**config.mk**
```make
export PLATFORM = asap7
export DESIGN_NAME = pulse_stretcher
export DESIGN_NICKNAME = d
export VERILOG_FILES = /design/src/rtl/pulse_stretcher_pkg.sv /design/src/rtl/load_down_counter.sv /design/src/rtl/pulse_stretcher.sv
export SDC_FILE = /design/constraint.sdc
export NUM_CORES = 1
export LEC_CHECK = 0
export ABC_AREA = 1
export BUFFER_PORTS_ARGS = -buffer_cell BUFx4_ASAP7_75t_R
export CAP_MARGIN = 0
export CORE_MARGIN = 1
export CORE_UTILIZATION = 60
export CORNER = WC
export DETAILED_ROUTE_END_ITERATION = 6
export PLACE_DENSITY = 0.81
export SLEW_MARGIN = 0
export SYNTH_ARGS = -nofsm -noshare
export SYNTH_HDL_FRONTEND = slang
export SYNTH_SLANG_ARGS = --single-unit
```
**constraint.sdc**
```tcl
# times in ps, capacitances in fF
create_clock -name clk -period 580 [get_ports clk]
set_input_delay 116 -clock clk [delete_from_list [all_inputs] [get_ports clk]]
set_output_delay 116 -clock clk [all_outputs]
set_load 1 [all_outputs]
```
**src/rtl/pulse_stretcher_pkg.sv**
```systemverilog
// Shared types and helpers for the pulse stretcher: FSM state encoding and
// the length clamp applied to every counter load.
package pulse_stretcher_pkg;

    typedef enum logic [1:0] {
        S_IDLE = 2'd0,
        S_HIGH = 2'd1,
        S_GAP  = 2'd2
    } ps_state_t;

    // max(len,1)-1: a zero length still yields a single high cycle
    function automatic logic [31:0] clamp_len(input logic [31:0] len);
        return (len == '0) ? '0 : len - 32'd1;
    endfunction

endpackage

```
**src/rtl/load_down_counter.sv**
```systemverilog
// Loadable down-counter with a zero flag; decrement saturates at zero so the
// count never wraps.
module load_down_counter #(
    parameter int CNT_W = 8
) (
    input  logic             clk,
    input  logic             rst,
    input  logic             load,
    input  logic [CNT_W-1:0] load_val,
    input  logic             dec,
    output logic             zero
);

    logic [CNT_W-1:0] count;

    always_ff @(posedge clk) begin
        if (rst) begin
            count <= '0;
        end else if (load) begin
            count <= load_val;
        end else if (dec && (count != '0)) begin
            count <= count - CNT_W'(1);
        end
    end

    assign zero = (count == '0);

endmodule

```
**src/rtl/pulse_stretcher.sv**
```systemverilog
// Stretches single-cycle strobes into high levels of programmable length,
// each followed by a guaranteed low gap; one strobe can be queued.
module pulse_stretcher
    import pulse_stretcher_pkg::*;
#(
    parameter int CNT_W      = 8,
    parameter int GAP_CYCLES = 2,
    parameter int RETRIGGER  = 0
) (
    input  logic             clk,
    input  logic             rst,
    input  logic             inpulse,
    input  logic [CNT_W-1:0] len,
    output logic             levelout,
    output logic             busy,
    output logic             dropped
);

    localparam logic [CNT_W-1:0] GAP_LOAD = CNT_W'(GAP_CYCLES - 1);

    ps_state_t        state, next_state;
    logic             pending, next_pending;
    logic [CNT_W-1:0] pending_len, next_plen;
    logic             cnt_load, cnt_dec, cnt_zero, drop;
    logic [CNT_W-1:0] cnt_val;

    load_down_counter #(
        .CNT_W(CNT_W)
    ) u_counter (
        .clk     (clk),
        .rst     (rst),
        .load    (cnt_load),
        .load_val(cnt_val),
        .dec     (cnt_dec),
        .zero    (cnt_zero)
    );

    always_comb begin
        next_state   = state;
        next_pending = pending;
        next_plen    = pending_len;
        cnt_load     = 1'b0;
        cnt_val      = '0;
        cnt_dec      = 1'b0;
        drop         = 1'b0;
        case (state)
            S_IDLE: begin
                if (inpulse) begin
                    cnt_load   = 1'b1;
                    cnt_val    = CNT_W'(clamp_len(32'(len)));
                    next_state = S_HIGH;
                end
            end
            S_HIGH: begin
                if (inpulse && (RETRIGGER != 0)) begin
                    cnt_load = 1'b1;
                    cnt_val  = CNT_W'(clamp_len(32'(len)));
                end else begin
                    if (cnt_zero) begin
                        cnt_load   = 1'b1;
                        cnt_val    = GAP_LOAD;
                        next_state = S_GAP;
                    end else begin
                        cnt_dec = 1'b1;
                    end
                    if (inpulse) begin
                        if (!pending) begin
                            next_pending = 1'b1;
                            next_plen    = len;
                        end else begin
                            drop = 1'b1;
                        end
                    end
                end
            end
            S_GAP: begin
                if (cnt_zero) begin
                    // A strobe arriving as the queue drains refills it rather than being dropped
                    if (pending) begin
                        cnt_load     = 1'b1;
                        cnt_val      = CNT_W'(clamp_len(32'(pending_len)));
                        next_state   = S_HIGH;
                        next_pending = inpulse;
                        if (inpulse) begin
                            next_plen = len;
                        end
                    end else if (inpulse) begin
                        cnt_load   = 1'b1;
                        cnt_val    = CNT_W'(clamp_len(32'(len)));
                        next_state = S_HIGH;
                    end else begin
                        next_state = S_IDLE;
                    end
                end else begin
                    cnt_dec = 1'b1;
                    if (inpulse) begin
                        if (!pending) begin
                            next_pending = 1'b1;
                            next_plen    = len;
                        end else begin
                            drop = 1'b1;
                        end
                    end
                end
            end
            default: next_state = S_IDLE;
        endcase
    end

    always_ff @(posedge clk) begin
        if (rst) begin
            state       <= S_IDLE;
            pending     <= 1'b0;
            pending_len <= '0;
            levelout    <= 1'b0;
            busy        <= 1'b0;
            dropped     <= 1'b0;
        end else begin
            state       <= next_state;
            pending     <= next_pending;
            pending_len <= next_plen;
            levelout    <= (next_state == S_HIGH);
            busy        <= (next_state != S_IDLE) || next_pending;
            dropped     <= drop;
        end
    end

endmodule

```
# Word-level counts from Yosys, hierarchy flattened
# Index checks and enable logic that the tools add are counted.
# word_totals
reg_bits	22
input_bits	11
out_inout_bits	3
# classes
addsub	3
eq_ne	5
mux	36
n_reduce_logical	12
# ops
op	count
$mux W8	12
$logic_not A8 Y1	3
$pmux W8 S3	1
$sub A8 B1 Y8 const B	3
$pmux W8 S2	1
$mux W1	15
$reduce_bool A8 Y1	1
$mux W2	3
$ne A3 B3 Y1 const B	2
$pmux W2 S3	1
$reduce_bool A2 Y1	3
$eq A2 B1 Y1 const B	2
$pmux W1 S2	2
$pmux W1 S3	1
$reduce_and A3 Y1	1
$eq A2 B2 Y1 const B	1
$logic_not A2 Y1	1
$reduce_or A2 Y1	1
$logic_and A1 B1 Y1	1
$logic_or A1 B1 Y1	1

# Depth between registers and ports, before layout
# logic_depth
word_depth	7
ltp_mapped	9
mapped_depth_nobuf	8

# By module
# From an unflattened synthesis, not the netlist that was laid out.
# unflattened
cells_unflattened	206
hier_area_um2	25.573
# by_module_without_submodules
module	instances	cells_each	area_each_um2	seq_area_each_um2
pulse_stretcher	1	133	16.519	3.791
load_down_counter	1	73	9.054	2.333

# Worst setup path after synthesis
# OpenSTA, ideal clock, no wires.
# synth_timing
path_type	register to register
from	register u_counter.count[0]
to	register pending_len[1]
setup_ps	30.0
arrival_time_ps	411.9
slack_ps	138.1
path_stages_with_launch	9
synth_period_minus_slack_ps	441.9
path_cell_list	DFFHQNx1 > NAND2x2 > NOR2x2 > NAND3x2 > NOR2x2 > OAI22x1 > BUFx6f > OAI21x1 > AOI21x1
# synth_via
elab_chain_len	3
word_cells_on_any_way	6
cone_classes	2 x eq/ne; 2 x mux; 2 x reduce/logical
# synth_rtl
element	line	rtl
from (decl)	load_down_counter.sv:14	logic [CNT_W-1:0] count;
from (signal assigned)	load_down_counter.sv:20	count <= load_val;
from (signal assigned)	load_down_counter.sv:22	count <= count - CNT_W'(1);
$logic_not A8 Y1 *	load_down_counter.sv:26	assign zero = (count == '0);
$ne A3 B3 Y1 (no line) or $mux W8 (tied branches)	n/a	
$reduce_and A3 Y1 (no line) or $pmux W8 S2 (tied branches)	n/a	
to (signal assigned)	pulse_stretcher.sv:121	pending_len <= next_plen;
to (decl)	pulse_stretcher.sv:23	logic [CNT_W-1:0] pending_len, next_plen;
# Mark *: on every way between the ends. The rest lies on a longest branch, timed or not.
# A chain may end at the register's enable or synchronous reset.

# Worst setup path after layout
# layout_timing
from	register u_counter.count[2]
to	register u_counter.count[6]
# layout_via
elab_chain_len	5
word_cells_on_any_way	14
cone_classes	1 x add/sub; 9 x mux; 4 x reduce/logical
# layout_rtl
element
branches (longest 5 deep; another with $sub A8 B1 Y8)
# Several ways; the timed one is not identified. The select of a mux whose other input is x is not followed.

==> impl_results.md <==
- Hpwl dp: ~350 µm
- Status: completed
- Final Total Pwr: about 0.00016 W
- Hold Buf Count CTS: 0
- RePlAce Congestion: roughly 0.52
- Synth top area share: 0.2384
- Post-route insts no fill: 266
- Drt initial violations: 19
- #FFs+latches synth: 21
- Fill count: 217
- CP Launch Type: register
- Sequential area share after synthesis: 0.2384
- DP Cell Count: about 260
- Reg2Reg Setup Slack: 79 ps
- Share of post-route cells with drive strength above 1: 0.2682
- Crit path DAT: 573 ps
- Post-Synthesis Cell Area: 25.69 µm²
- Storage element area: 6.124 µm²
- Drt wl/cell: 1.553 µm
- Number of global-route vias before repair: 1652
- Vias: 1694
- DP Area: around 28 µm²
- Slew headroom: 0.3558
- Clock Latency Late Sink: ~73 ps
- Final Hold Violating Endpoints: 0
- Port Buffers: 13
- First-pass GRT wire length: approximately 730 µm
- Clock-pin slew on the worst setup and hold paths: 62 ps
- Largest net degree at the start of global routing: 17
- Worst Skew: 8.001 ps
- Cell area power density: approximately 5500 nW/µm²
- Antenna viol nets, final: 0
- Die area: 72.98 µm²
- Nets: roughly 230
- Tcrit/Tclk final: 0.8644
- Top Ports: 14
- Hold Slack: 70.97 ps
- Static leakage: 305.1 nW
- Post-route design area: around 28 µm²
- # rows: 23
- Peak VDD IR: 2268 µV
- GRT Overall Usage: 0.07975
- Final setup viols: 0
- Pre-antenna DRT Iters: 2
- Slew Limit Fails: 0
- Sum Neg Setup Slack: 0 ps
- Max Clock Freq: around 2000 MHz
- Hold Crit Class: in2reg
- Congestion Overflow GR: 0
- Warnings from Yosys: 1
- Residual DRC: 0
- Clock buffer depth: 2
- Slew @ Worst Pin: 206.1 ps
- Syn nets: 217
- Crit path max fanout: 14
- Post-Synthesis Cells: 206
- Sink Count: 21
- Synth area leaders: DFFHQNx1 (24%), AOI21x1 (13%), OAI21x1 (8.6%), NAND2x1 (6.8%), NOR2x1 (6.5%)
- TritonCTS clock tree: done
- Total Wirelength: 413 µm
- Largest area contributor in the synthesized netlist: DFFHQNx1
- Syn Area/Cell: 0.1247 µm²
- Post-CTS setup buffer count: 0
- Diode count: 0
- CTS buffer count: 3
- WP data required: 652 ps
- Die height: 8.543 µm
- Minimum clock period: 501.4 ps
- Core area: just over 40 µm²
- Multi-input combinational cell area: 17.95 µm²
- Max_cap viols: 0
- H-tree Lvls: 1
- Classification of the worst setup path: reg2reg
- CP endpoint kind: register
- RSZ-0062 raised after global routing: no
- Netlist cell types: 29
- Clock Tree Root: BUFx2
- Vias per Instance: roughly 6.4
- Area Growth Syn to Fin: 10.22%
- Post_cts resized: 0
- Initial Util: 0.6384
- DIE WIDTH: 8.543 µm
[final timing paths]
kind / start / depth (start not counted) / to
max: u_counter.count[2] / 8 / u_counter.count[6]
min: rst / 2 / busy
max reg2reg: u_counter.count[2] / 8 / u_counter.count[6]
min reg2reg: pending_len[1] / 1 / pending_len[1]
[final cells by class]
cell class	count	area share
clock buffers	4	0.01493
inverters	18	0.02935
multi-input cells	160	0.6339
flip-flops and latches	21	0.2163
well taps	46	0.04737
repair buffers	17	0.05819
[stage by stage]
step	util	setup slack (ps)
after global routing	0.7036	60.11
final	0.7036	78.63
after detailed placement	0.6931	82.54
after floorplan	-	138.1
after global placement	0.6931	97.64
after CTS	0.7036	77.79
[state kept, by name, summed over array words and instances, names as in the netlist]
signal / cells
pending_len: 8
u_counter.count: 8
state: 2
busy: 1
dropped: 1
pending: 1
[synth_stat cells]
cell type	count
AOI21x1	29
DFFHQNx1	21
NAND2x1	20
NOR2x1	19
OAI21x1	19
INVx1	15
AND2x2	14
AO21x1	13
AND3x1	8
NAND3x1	6
XNOR2x2	6
NOR3x1	5
XOR2x2	5
BUFx2	4
AOI211x1	3
INVx2	3
NOR2x2	3
OR2x2	2
AND2x4	1
AOI22x1	1
BUFx12	1
BUFx4f	1
BUFx6f	1
NAND2x2	1
NAND3x2	1
OA21x2	1
OA22x2	1
OAI22x1	1
OR3x1	1
[routing by layer]
layer  GRT usage  up-vias  wire [µm]
M7             0        -          0
M6             0        0          0
M5       0.01736        0         10
M4       0.02128       15         23
M3        0.1721       49        218
M2        0.1737      916        162
M1             -      714          -
[report_power, final]
group / internal [W] / switching, W
registers: 0.0000441 / 0.00000707
logic: 0.0000361 / 0.0000469
clock network: 0.00000984 / 0.0000110
[logic make-up (layout without fill, tap and decap cells)]
family,count (synthesis),count (layout),synth area share
XOR/XNOR,11,11,0.06867
AND/OR/NAND/NOR,81,81,0.3263
AO/OA/AOI/OAI,68,68,0.3036
buffers and inverters,25,39,0.06300
flip-flops,21,21,0.2384
[placed cells by master, fill, tap and decap left out, types with 2 or more instances in the layout]
cell type	netlist	routed
AOI21x1	29	29
INVx1	15	15
AND3x1	8	8
INVx2	3	3
NOR2x2	3	3
AOI211x1	3	3
OAI21x1	19	19
AO21x1	13	13
XNOR2x2	6	6
OR2x2	2	2
NOR3x1	5	5
NOR2x1	19	19
BUFx2	4	5
AND2x2	14	14
BUFx4	0	13
NAND3x1	6	6
XOR2x2	5	5
NAND2x1	20	20
DFFHQNx1	21	21
BUFx3	0	2
[worst max-delay path, cell delays in order (launching register included)]
cell	delay [ps]
DFFHQNx1	112
NAND2x1	44
NOR2x2	40
NAND3x2	50
OAI21x1	35
AOI21x1	103
BUFx3	63
AO21x1	32
AOI21x1	15
Power figures use the tool's default switching activity.
